### config.mk
export PLATFORM = asap7
export DESIGN_NAME = cycle_finisher
export DESIGN_NICKNAME = d
export VERILOG_FILES = /design/src/rtl/cycle_finisher.sv
export SDC_FILE = /design/constraint.sdc
export NUM_CORES = 1
export LEC_CHECK = 0
export BUFFER_PORTS_ARGS = -buffer_cell BUFx3_ASAP7_75t_R
export CORE_ASPECT_RATIO = 1.1
export CORE_MARGIN = 2
export CORE_UTILIZATION = 33
export CORNER = BC
export CTS_CLUSTER_SIZE = 24
export DETAILED_ROUTE_END_ITERATION = 8
export GPL_ROUTABILITY_DRIVEN = 0
export PLACE_DENSITY = 0.61
export SLEW_MARGIN = 20
export SYNTH_ARGS = -nofsm -noshare
export SYNTH_HDL_FRONTEND = slang
export SYNTH_SLANG_ARGS = --single-unit
### constraint.sdc
# times in ps, capacitances in fF
create_clock -name clk -period 430 [get_ports clk]
set_clock_uncertainty 10 [all_clocks]
set_input_delay 43 -clock clk [delete_from_list [all_inputs] [get_ports clk]]
set_output_delay 43 -clock clk [all_outputs]
set_load 5 [all_outputs]
### src/rtl/cycle_finisher.sv
// Cycle counter with a run/drain/done sequence and an optional event FIFO of counted cycles.
// Event path enabled by defining CYCLE_FINISHER_EVT_EN; otherwise RUN finishes straight into DONE.
module cycle_finisher #(
    parameter int CNT_W      = 32,
    parameter int FIFO_DEPTH = 4
) (
    input  logic             clk,
    input  logic             rst,
    input  logic             start,
    input  logic             pause,
    input  logic [CNT_W-1:0] limit,
    output logic [CNT_W-1:0] cyc,
    output logic             busy,
    output logic             done,
    output logic             evt_valid,
    input  logic             evt_ready,
    output logic [CNT_W-1:0] evt_cyc,
    output logic             evt_ovf
);

    typedef enum logic [1:0] {
        S_IDLE,
        S_RUN,
        S_DRAIN,
        S_DONE
    } state_t;

    state_t           state_q, state_d;
    state_t           run_exit_state;
    logic [CNT_W-1:0] cyc_q, cyc_d;
    logic [CNT_W-1:0] limit_q, limit_d;
    logic             accept_start;
    logic             advance;
    logic             last_cyc;
    logic             drain_exit;

    assign accept_start = start && (state_q == S_IDLE || state_q == S_DONE);
    assign advance      = (state_q == S_RUN) && !pause;
    assign last_cyc     = (cyc_q == limit_q);

`ifdef CYCLE_FINISHER_EVT_EN
    localparam int AW = $clog2(FIFO_DEPTH);
    localparam logic [AW:0] DEPTH_C = (AW+1)'(FIFO_DEPTH);

    logic [CNT_W-1:0] mem_q [FIFO_DEPTH];
    logic [AW-1:0]    wr_ptr_q, wr_ptr_d;
    logic [AW-1:0]    rd_ptr_q, rd_ptr_d;
    logic [AW:0]      count_q, count_d;
    logic             ovf_q, ovf_d;
    logic             full;
    logic             pop;
    logic             do_push;

    assign full      = (count_q == DEPTH_C);
    assign evt_valid = (count_q != '0);
    assign pop       = evt_valid && evt_ready;
    // A full FIFO still accepts the push when the head leaves in the same cycle.
    assign do_push   = advance && (!full || pop);
    assign evt_cyc   = evt_valid ? mem_q[rd_ptr_q] : '0;
    assign evt_ovf   = ovf_q;

    assign run_exit_state = S_DRAIN;
    assign drain_exit     = (count_q == '0) || (pop && !do_push && count_q == (AW+1)'(1));

    always_comb begin
        wr_ptr_d = wr_ptr_q;
        rd_ptr_d = rd_ptr_q;
        count_d  = count_q;
        ovf_d    = ovf_q;
        if (do_push) begin
            wr_ptr_d = wr_ptr_q + 1'b1;
        end
        if (pop) begin
            rd_ptr_d = rd_ptr_q + 1'b1;
        end
        case ({do_push, pop})
            2'b10:   count_d = count_q + 1'b1;
            2'b01:   count_d = count_q - 1'b1;
            default: count_d = count_q;
        endcase
        if (accept_start) begin
            ovf_d = 1'b0;
        end else if (advance && full && !pop) begin
            ovf_d = 1'b1;
        end
    end

    always_ff @(posedge clk or posedge rst) begin
        if (rst) begin
            wr_ptr_q <= '0;
            rd_ptr_q <= '0;
            count_q  <= '0;
            ovf_q    <= 1'b0;
        end else begin
            wr_ptr_q <= wr_ptr_d;
            rd_ptr_q <= rd_ptr_d;
            count_q  <= count_d;
            ovf_q    <= ovf_d;
        end
    end

    // Storage needs no reset: an empty count hides stale entries.
    always_ff @(posedge clk) begin
        if (do_push) begin
            mem_q[wr_ptr_q] <= cyc_q;
        end
    end
`else
    logic unused_evt_ready;

    assign unused_evt_ready = evt_ready;
    assign evt_valid        = 1'b0;
    assign evt_cyc          = '0;
    assign evt_ovf          = 1'b0;
    assign run_exit_state   = S_DONE;
    assign drain_exit       = 1'b1;
`endif

    always_comb begin
        state_d = state_q;
        cyc_d   = cyc_q;
        limit_d = limit_q;
        case (state_q)
            S_IDLE, S_DONE: begin
                if (accept_start) begin
                    state_d = S_RUN;
                    cyc_d   = '0;
                    limit_d = limit;
                end
            end
            S_RUN: begin
                if (advance) begin
                    if (last_cyc) begin
                        state_d = run_exit_state;
                    end else begin
                        cyc_d = cyc_q + 1'b1;
                    end
                end
            end
            S_DRAIN: begin
                if (drain_exit) begin
                    state_d = S_DONE;
                end
            end
            default: state_d = S_IDLE;
        endcase
    end

    always_ff @(posedge clk or posedge rst) begin
        if (rst) begin
            state_q <= S_IDLE;
            cyc_q   <= '0;
            limit_q <= '0;
        end else begin
            state_q <= state_d;
            cyc_q   <= cyc_d;
            limit_q <= limit_d;
        end
    end

    assign cyc  = cyc_q;
    assign busy = (state_q == S_RUN) || (state_q == S_DRAIN);
    assign done = (state_q == S_DONE);

endmodule

==> results of run 1 <==
logic make-up (layout without fill, tap and decap cells):
logic type,after synthesis,after routing,synth area share
AOI/OAI and AO/OA,87,87,0.151
and+or+nand+nor,155,155,0.243
buffers and inverters,96,169,0.100
other,2,100,0.00145
DFF,66,66,0.416
xor gates and xnor gates,33,33,0.0882
cell type report:
| type | instances | area, um^2 | area share |
|---|---|---|---|
| clock buffers | 14 | 1.71 | 0.0228 |
| clock inverters | 1 | 0.0729 | 0.000976 |
| inverters | 46 | 2.03 | 0.0271 |
| multi-input cells | 275 | 29.1 | 0.389 |
| flip-flops and latches | 66 | 25.0 | 0.335 |
| well taps | 102 | 2.97 | 0.0398 |
| tie cells | 100 | 4.37 | 0.0586 |
| repair buffers | 108 | 9.43 | 0.126 |
final timing paths:
path                                          from                       to  slack, ps
min reg2reg                limit_q[18]$_DFFE_PP0P_  limit_q[18]$_DFFE_PP0P_         40
min in group clk                             start   state_q[1]$_DFFE_PP0P_          4
max                            cyc[12]$_DFFE_PP0P_       cyc[7]$_DFFE_PP0P_         93
min                                            rst  limit_q[22]$_DFFE_PP0P_          3
max in group asynchronous                      rst       cyc[1]$_DFFE_PP0P_        333
max reg2reg                    cyc[12]$_DFFE_PP0P_       cyc[7]$_DFFE_PP0P_         93
power by group through the flow:
stage / Sequential, W / Clock [W] / Combinational, W
final: 0.000269 / 0.000179 / 0.000222
after global routing: 0.000271 / 0.000189 / 0.000232
after CTS: 0.000269 / 0.000182 / 0.000221
after detailed placement: 0.000274 / 0 / 0.000214
after global placement: 0.000274 / 0 / 0.000212
after floorplan: 0.000267 / 0 / 0.000175
per-stage QoR:
stage / utilization / setup slack, ps / cell area, um^2 / power, W
after floorplan: - / 163 / 64.4 / 0.000443
final: 0.424 / 92.8 / 74.7 / 0.000671
after detailed placement: 0.396 / 99.1 / 69.8 / 0.000487
after global placement: 0.396 / 98.1 / 69.8 / 0.000486
after CTS: 0.420 / 95.0 / 73.9 / 0.000672
after global routing: 0.424 / 84.1 / 74.7 / 0.000692
registers in the layout, summed over array words and instances, names as in the netlist:
signal / count
state_q: 2
cyc: 32
limit_q: 32
Yosys cell counts (2+ instances only):
cell	n
DFFASRHQNx1	66
NAND2x1	49
BUFx2	46
INVx1	46
OA21x2	37
AO21x1	26
XOR2x2	24
AND3x1	19
OR3x1	17
OR4x1	16
AND4x1	12
NOR2x1	12
AND2x2	10
OR5x1	9
OAI21x1	8
XNOR2x2	8
AO32x1	6
AOI21x1	3
OR2x2	3
AND5x1	2
BUFx6f	2
NAND2x2	2
NOR3x1	2
OA211x2	2
metal layers:
layer / up-vias / wire [um] / share of wire
M7: - / 0 / 0
M6: 0 / 0 / 0
M5: 0 / 62 / 0.042
M4: 54 / 130 / 0.088
M3: 289 / 655 / 0.44
M2: 2472 / 631 / 0.43
M1: 1690 / - / -
worst max-delay path, stage by stage, from the launching register on:
cell         delay [ps]
DFFASRHQNx1          59
XOR2x2               28
OR4x1                24
OR5x1                35
OR4x1                71
BUFx3                36
AND2x2               29
AND4x1               18
AO21x1               15
==> results.py, run 1 <==
metrics = {
    "sta": {
        "fin_tns_setup_ps": 0,
        "fin_crit_ps": 337,
        "slew_headroom": 0.491,
        "tightest_slew_ps": 163,
        "slew_viol_final": 0,
        "setup_viol": 0,
        "hold_viol": 0,
        "rsz0062_at_grt": "false",
        "fin_hold_ws_ps": 2.78,
        "timing.fmax_mhz": 2970,
        "layout_worst_path_cycle_share": 0.784,
    },
    "clock_tree": {
        "htreeDepth": 3,
        "cts.repair.resized": 0,
        "cts.sinks": 66,
        "clkSlewWorstSetupHoldPaths_ps": 17,
        "root_buffer": "BUFx4",
        "cts_tree": "done",
        "clk_latency_ps": 46,
        "cts_buffer_depth": 2,
        "cts_hold_buffers": 32,
        "cts_inserted_buffers": 9,
        "cts_setup_buffers": 0,
    },
    "floorplanning": {
        "start_util": 0.341,
        "die_area_um2": 306,
        "die_w_um": 16.9,
        "ios": 105,
        "rows": 51,
        "die_h_um": 18.2,
        "core_um2": 176,
    },
    "critical_path": {
        "rr_worst_depth": 8,
        "criticalPathCategory": "register to register",
        "critPathMaxFanout": 18,
        "start_kind": "register",
        "worst_ep_required_time_ps": 461,
        "end_kind": "register",
        "cp.arrival_ps": 369,
    },
    "job": {
        "maxCapViolCount": 0,
    },
    "synth": {
        "ys_ff_latch": 66,
        "synthTopCellsByArea": "DFFASRHQNx1 42%, NAND2x1 7.1%, XOR2x2 6.4%",
        "ys_async_sr_fraction": 1.00,
        "synth_area_leader_cell": "DFFASRHQNx1",
        "syn_avg_cell_area_um2": 0.137,
        "netlist_area_um2": 60.1,
        "ys_seq_area_frac": 0.416,
        "synthFlopType": "DFFASRHQNx1",
        "netlist_instances": 439,
        "synth.top_cell.area_share": 0.416,
        "yosys_warnings": 1,
        "yosys.cell_types.count": 36,
    },
    "grt": {
        "grtUsageTotal": 0.0580,
        "overflow": 0,
        "globalRoutem3Util": 0.107,
        "use_m2": 0.139,
        "use_m4": 0.0189,
        "top_usage_layer": "M2",
        "grt_first_pass_wirelength_um": 2260,
        "grt_pass1_vias": 4079,
        "grt_max_degree": 67,
    },
    "outcome": {
        "outcome": "completed",
    },
    "routing": {
        "first_pass_iters": 4,
        "antenna_left": 0,
        "drtIter0Drc": 133,
        "drc": 0,
        "wl_per_cell_um": 2.08,
        "vias": 4505,
        "wl_um": 1480,
        "viasPerCell": 6.33,
    },
    "layout": {
        "n_antenna_cell": 0,
        "layout_commonest_cell": "BUFx3",
        "layout.nets": 643,
        "final_cell_mix": "73 x BUFx3, 66 x DFFASRHQNx1, 66 x TIEHIx1",
        "drive_gt1_frac": 0.354,
        "num-fill-cells": 940,
        "instances_no_fill": 712,
        "areaGrowthSynthToFinish_pct": 24.1,
    },
    "pwr": {
        "clkPwrFrac": 0.267,
        "sequentialPowerShare": 0.401,
        "p_sw_w": 0.000227,
        "p_sw_frac": 0.339,
        "internal_power_w": 0.000443,
        "p_leak_nw": 41.0,
        "ir_drop_mv": 2.32,
        "combPwrFrac": 0.332,
        "power_density_mw_per_mm2": 8980,
    },
    "placed_design": {
        "placedCellCount": 662,
        "hpwl_um": 1140,
        "numPortBuffers": 69,
    },
    "worst_hold_path": {
        "hp-class": "primary input to async pin",
    },
}
Note: power is estimated with default switching activity, not from simulation.
==> run 2, diff against run 1 <==
--- a/config.mk
+++ b/config.mk
@@ -13,7 +13,7 @@
 export CTS_CLUSTER_SIZE = 24
 export DETAILED_ROUTE_END_ITERATION = 8
 export GPL_ROUTABILITY_DRIVEN = 0
-export PLACE_DENSITY = 0.61
+export PLACE_DENSITY = 0.62
 export SLEW_MARGIN = 20
 export SYNTH_ARGS = -nofsm -noshare
 export SYNTH_HDL_FRONTEND = slang
==> constraint.sdc (replaced) <==
# times in ps, capacitances in fF
create_clock -name clk -period 290 [get_ports clk]
set_clock_uncertainty 10 [all_clocks]
set_input_delay 29 -clock clk [delete_from_list [all_inputs] [get_ports clk]]
set_output_delay 29 -clock clk [all_outputs]
set_load 5 [all_outputs]
==> results.py, run 2 (same netlist as run 1, synthesis figures left out) <==
metrics = {
    "floorplanning": {
        "core_um2": 176,
        "start_util": 0.341,
        "ios": 105,
        "die_h_um": 18.2,
        "die_area_um2": 306,
        "rows": 51,
        "die_w_um": 16.9,
    },
    "sta": {
        "fin_crit_ps": 286,
        "layout_worst_path_cycle_share": 0.985,
        "setup_viol": 0,
        "timing.fmax_mhz": 3500,
        "tightest_slew_ps": 131,
        "hold_viol": 0,
        "slew_headroom": 0.590,
        "rsz0062_at_grt": "false",
        "fin_hold_ws_ps": 3.48,
        "slew_viol_final": 0,
        "fin_tns_setup_ps": 0,
    },
    "clock_tree": {
        "cts.sinks": 66,
        "htreeDepth": 3,
        "root_buffer": "BUFx4",
        "cts_inserted_buffers": 9,
        "cts_buffer_depth": 2,
        "clk_latency_ps": 47,
        "cts_tree": "done",
        "cts.repair.resized": 0,
        "clkSlewWorstSetupHoldPaths_ps": 17,
    },
    "routing": {
        "antenna_left": 0,
        "viasPerCell": 6.27,
        "vias": 4765,
        "wl_per_cell_um": 2.01,
        "wl_um": 1530,
        "drc": 0,
        "first_pass_iters": 4,
        "drtIter0Drc": 83,
    },
    "pwr": {
        "p_sw_frac": 0.342,
        "p_sw_w": 0.000354,
        "sequentialPowerShare": 0.379,
        "clkPwrFrac": 0.277,
        "combPwrFrac": 0.343,
        "ir_drop_mv": 3.33,
        "power_density_mw_per_mm2": 13200,
        "internal_power_w": 0.000681,
        "p_leak_nw": 44.2,
    },
    "critical_path": {
        "criticalPathCategory": "register to register",
        "max_stage_delay_ps": 56,
        "cp_cell_sequence": "XOR2x2 -> OR4x1 -> OR5x1 -> OR4x1 -> BUFx6f -> NAND2x1 -> OR5x1 -> NAND2x1",
        "cp_slowest_cell": "DFFASRHQNx1",
        "critPathMaxFanout": 17,
        "end_kind": "register",
        "cp.arrival_ps": 318,
        "crit_buf_inv": 1,
        "start_kind": "register",
        "crit_family": "simple AND/OR/NAND/NOR gates",
        "worst_ep_required_time_ps": 323,
    },
    "grt": {
        "grtUsageTotal": 0.0598,
        "grt_pass1_vias": 4394,
        "grt_max_degree": 37,
        "grt_first_pass_wirelength_um": 2350,
        "overflow": 0,
    },
    "placed_design": {
        "numPortBuffers": 69,
        "hpwl_um": 1190,
        "placedCellCount": 677,
    },
    "layout": {
        "drive_gt1_frac": 0.401,
        "n_antenna_cell": 0,
        "num-fill-cells": 943,
        "areaGrowthSynthToFinish_pct": 30.0,
        "instances_no_fill": 760,
        "layout_commonest_cell": "BUFx3",
        "layout.nets": 690,
        "final_cell_mix": "85 x BUFx3, 67 x BUFx2, 66 x DFFASRHQNx1, 66 x TIEHIx1, 48 x NAND2x1",
    },
    "job": {
        "maxCapViolCount": 0,
    },
    "worst_hold_path": {
        "hp-class": "primary input to register",
    },
    "outcome": {
        "outcome": "completed",
    },
}
## run 2: changes by cell type in the layout (fill, tap and decap cells not counted), sizes merged
cell	previous run	this run
BUF	122	168
INV	47	49
## run 2: final timing paths
check | from | endpoint | slack, ps | cells past startpoint
max | cyc[11]$_DFFE_PP0P_ | cyc[25]$_DFFE_PP0P_ | 4 | 8
min in group asynchronous | rst | limit_q[20]$_DFFE_PP0P_ | 6 | 3
min | start | state_q[0]$_DFFE_PP0P_ | 3 | 3
min reg2reg | limit_q[0]$_DFFE_PP0P_ | limit_q[0]$_DFFE_PP0P_ | 40 | 2
max in group asynchronous | rst | limit_q[8]$_DFFE_PP0P_ | 186 | 4
max reg2reg | cyc[11]$_DFFE_PP0P_ | cyc[25]$_DFFE_PP0P_ | 4 | 8
## run 2: per-layer routing
metal  track usage  wire length [um]  vias up
M2           0.140               630     2613
M4          0.0208               129       63
M3           0.115               715      304
M1               -                 -     1785
M5          0.0154                56        0
M7               0                 0        -
M6               0                 0        0
## run 2: per-stage QoR
step                      total power (W)  setup slack, ps  cell area (um^2)  utilization
final                             0.00104             4.42              78.2        0.444
after global routing              0.00106            0.426              78.2        0.444
after CTS                         0.00104             9.79              78.2        0.444
after detailed placement         0.000735             13.0              71.3        0.405
after global placement           0.000732             14.4              71.3        0.405
after floorplan                  0.000656             23.3              64.4            -
## run 2: layout make-up
cell class,instances,area [um^2],area share
clock buffer,13,1.74,0.0222
timing repair buffer,155,12.8,0.163
inverter,46,2.03,0.0259
sequential,66,25.0,0.320
multi-input combinational,275,29.1,0.372
tie,100,4.37,0.0560
tap,102,2.97,0.0381
clock inverter,3,0.219,0.00280
## run 2: repair_timing
item / 4_1_cts / 5_1_grt
hold endpoints to repair: 53 / 0
setup buffers: 0 / 0
hold buffers: 67 / 0
## run 2: power by group through the flow
stage	clock network (W)	registers (W)	logic, W
after floorplan	0	0.000396	0.000260
after global placement	0	0.000398	0.000334
after detailed placement	0	0.000399	0.000336
after CTS	0.000289	0.000392	0.000356
after global routing	0.000299	0.000395	0.000370
final	0.000287	0.000393	0.000355
## run 2: worst min-delay path, cell delays in order
cell   delay (ps)
BUFx2          11
BUFx3          13
OR3x1          20
==> run 3, diff against run 2 <==
--- a/config.mk
+++ b/config.mk
@@ -10,6 +10,7 @@
 export CORE_MARGIN = 2
 export CORE_UTILIZATION = 33
 export CORNER = BC
+export CTS_BUF_LIST = BUFx16f_ASAP7_75t_R
 export CTS_CLUSTER_SIZE = 24
 export DETAILED_ROUTE_END_ITERATION = 8
 export GPL_ROUTABILITY_DRIVEN = 0
==> constraint.sdc (replaced) <==
# times in ps, capacitances in fF
create_clock -name clk -period 260 [get_ports clk]
set_clock_uncertainty 10 [all_clocks]
set_input_delay 26 -clock clk [delete_from_list [all_inputs] [get_ports clk]]
set_output_delay 26 -clock clk [all_outputs]
set_load 5 [all_outputs]
==> results.py, run 3 (same netlist as run 1, synthesis figures left out) <==
metrics = {
    "sta": {
        "layout_worst_path_cycle_share": 1.01,
        "slew_headroom": 0.675,
        "worst_slack_ps": -1.50,
        "fin_crit_ps": 261,
        "hold_viol": 0,
        "rsz0062_at_grt": "true",
        "timing.fmax_mhz": 3820,
        "tightest_slew_ps": 104,
        "slew_viol_final": 0,
        "setup_viol": 4,
    },
    "floorplanning": {
        "rows": 51,
        "die_area_um2": 306,
        "start_util": 0.341,
        "die_w_um": 16.9,
        "ios": 105,
        "core_um2": 176,
        "die_h_um": 18.2,
    },
    "critical_path": {
        "criticalPathCategory": "register to register",
        "cp.arrival_ps": 273,
        "critPathMaxFanout": 5,
        "worst_ep_required_time_ps": 272,
        "start_kind": "register",
        "end_kind": "register",
    },
    "layout": {
        "num-fill-cells": 874,
        "multi_input_area_um2": 29.2,
        "seqCellArea_um2": 25.0,
        "n_antenna_cell": 0,
        "instances_no_fill": 760,
        "final_cell_mix": "114 x BUFx3, 66 x DFFASRHQNx1, 66 x TIEHIx1",
        "areaGrowthSynthToFinish_pct": 33.8,
        "layout.nets": 690,
        "drive_gt1_frac": 0.403,
        "layout_commonest_cell": "BUFx3",
    },
    "routing": {
        "wl_m4_um": 135,
        "wl_m3_um": 734,
        "antenna_left": 0,
        "wl_per_cell_um": 2.05,
        "drc": 0,
        "first_pass_iters": 4,
        "wl_um": 1560,
        "vias": 4718,
        "drtIter0Drc": 101,
        "wl_m2_um": 613,
        "viasPerCell": 6.21,
    },
    "clock_tree": {
        "clkSlewWorstSetupHoldPaths_ps": 9,
        "cts_inserted_buffers": 9,
        "root_buffer": "BUFx16f",
        "htreeDepth": 3,
        "cts_tree": "done",
        "clk_latency_ps": 38,
        "cts_buffer_depth": 2,
        "cts.sinks": 66,
    },
    "job": {
        "maxCapViolCount": 0,
    },
    "grt": {
        "overflow": 0,
        "grt_first_pass_wirelength_um": 2380,
        "grt_pass1_vias": 4380,
        "grtUsageTotal": 0.0619,
        "grt_max_degree": 31,
    },
    "placed_design": {
        "numPortBuffers": 69,
        "hpwl_um": 1220,
        "placedCellCount": 708,
        "place_ws_ps": -6.58,
    },
    "outcome": {
        "violations": "negative setup slack",
        "outcome": "finished, violations left",
    },
    "pwr": {
        "ir_drop_mv": 4.75,
        "power_density_mw_per_mm2": 16900,
        "p_leak_nw": 48.6,
    },
    "worst_hold_path": {
        "hp-class": "primary input to register",
    },
}
[run 3: cell count changes in the layout (fill, tap and decap cells not counted), sizes merged]
cell  previous run  this run
BUF            168       164
INV             49        53
[run 3: final timing paths]
kind	to	slack (ps)	cells after the start	from
hold reg to reg	limit_q[5]$_DFFE_PP0P_	40	2	limit_q[5]$_DFFE_PP0P_
max in group asynchronous	cyc[20]$_DFFE_PP0P_	167	4	rst
hold / removal	limit_q[17]$_DFFE_PP0P_	3	3	limit[17]
setup reg to reg	cyc[12]$_DFFE_PP0P_	-1	9	cyc[21]$_DFFE_PP0P_
setup / recovery	cyc[12]$_DFFE_PP0P_	-1	9	cyc[21]$_DFFE_PP0P_
min in group asynchronous	limit_q[4]$_DFFE_PP0P_	8	3	rst
[run 3: metrics by stage]
step	instance area (um^2)	hold WS, ps	power, W	setup TNS, ps	util
floorplan	64.4	20.9	0.000732	0	-
global placement	74.2	31.5	0.000844	-56.6	0.421
detailed placement	74.2	31.6	0.000847	-60.8	0.421
CTS	80.5	0.818	0.00137	-4.39	0.457
global route	80.5	1.57	0.00140	-97.2	0.457
finish	80.5	3.44	0.00136	-2.37	0.457
[run 3: critical path, stage by stage (launching register included)]
cell and delay, ps:
DFFASRHQNx1 48, XOR2x2 25, OR4x1 25, OR5x1 28, OR4x2 36, BUFx6f 19, BUFx6f 14, AOI21x1 7
AO21x1 12, AO32x1 18
[run 3: layout make-up]
| class | instances | area share |
|---|---|---|
| Clock buffer | 9 | 0.0359 |
| Sequential cell | 66 | 0.311 |
| Multi-Input combinational cell | 275 | 0.364 |
| Clock inverter | 7 | 0.00562 |
| Timing Repair Buffer | 155 | 0.167 |
| Tap cell | 102 | 0.0370 |
| Tie cell | 100 | 0.0544 |
| Inverter | 46 | 0.0252 |
[run 3: what timing repair did]
action	4_1_cts	5_1_grt
cloned	1	0
setup endpoints to repair	21	25
resized for setup	7	0
hold buffers	34	0
endpoints found under the hold margin	41	0
pin swaps	7	13
setup buffers	2	0
[run 3: where the power goes]
part           switching (W)  internal [W]  total (W)
logic               0.000197      0.000224   0.000421
registers          0.0000544      0.000379   0.000434
clock network       0.000185      0.000324   0.000509
total               0.000436      0.000927    0.00136
[run 3: metal layers]
| layer | global-route usage | vias to the layer above | share of wire |
|---|---|---|---|
| M7 | 0 | - | 0 |
| M6 | 0 | 0 | 0 |
| M5 | 0.0250 | 0 | 0.050 |
| M4 | 0.0208 | 67 | 0.086 |
| M3 | 0.121 | 296 | 0.47 |
| M2 | 0.136 | 2571 | 0.39 |
| M1 | - | 1784 | - |
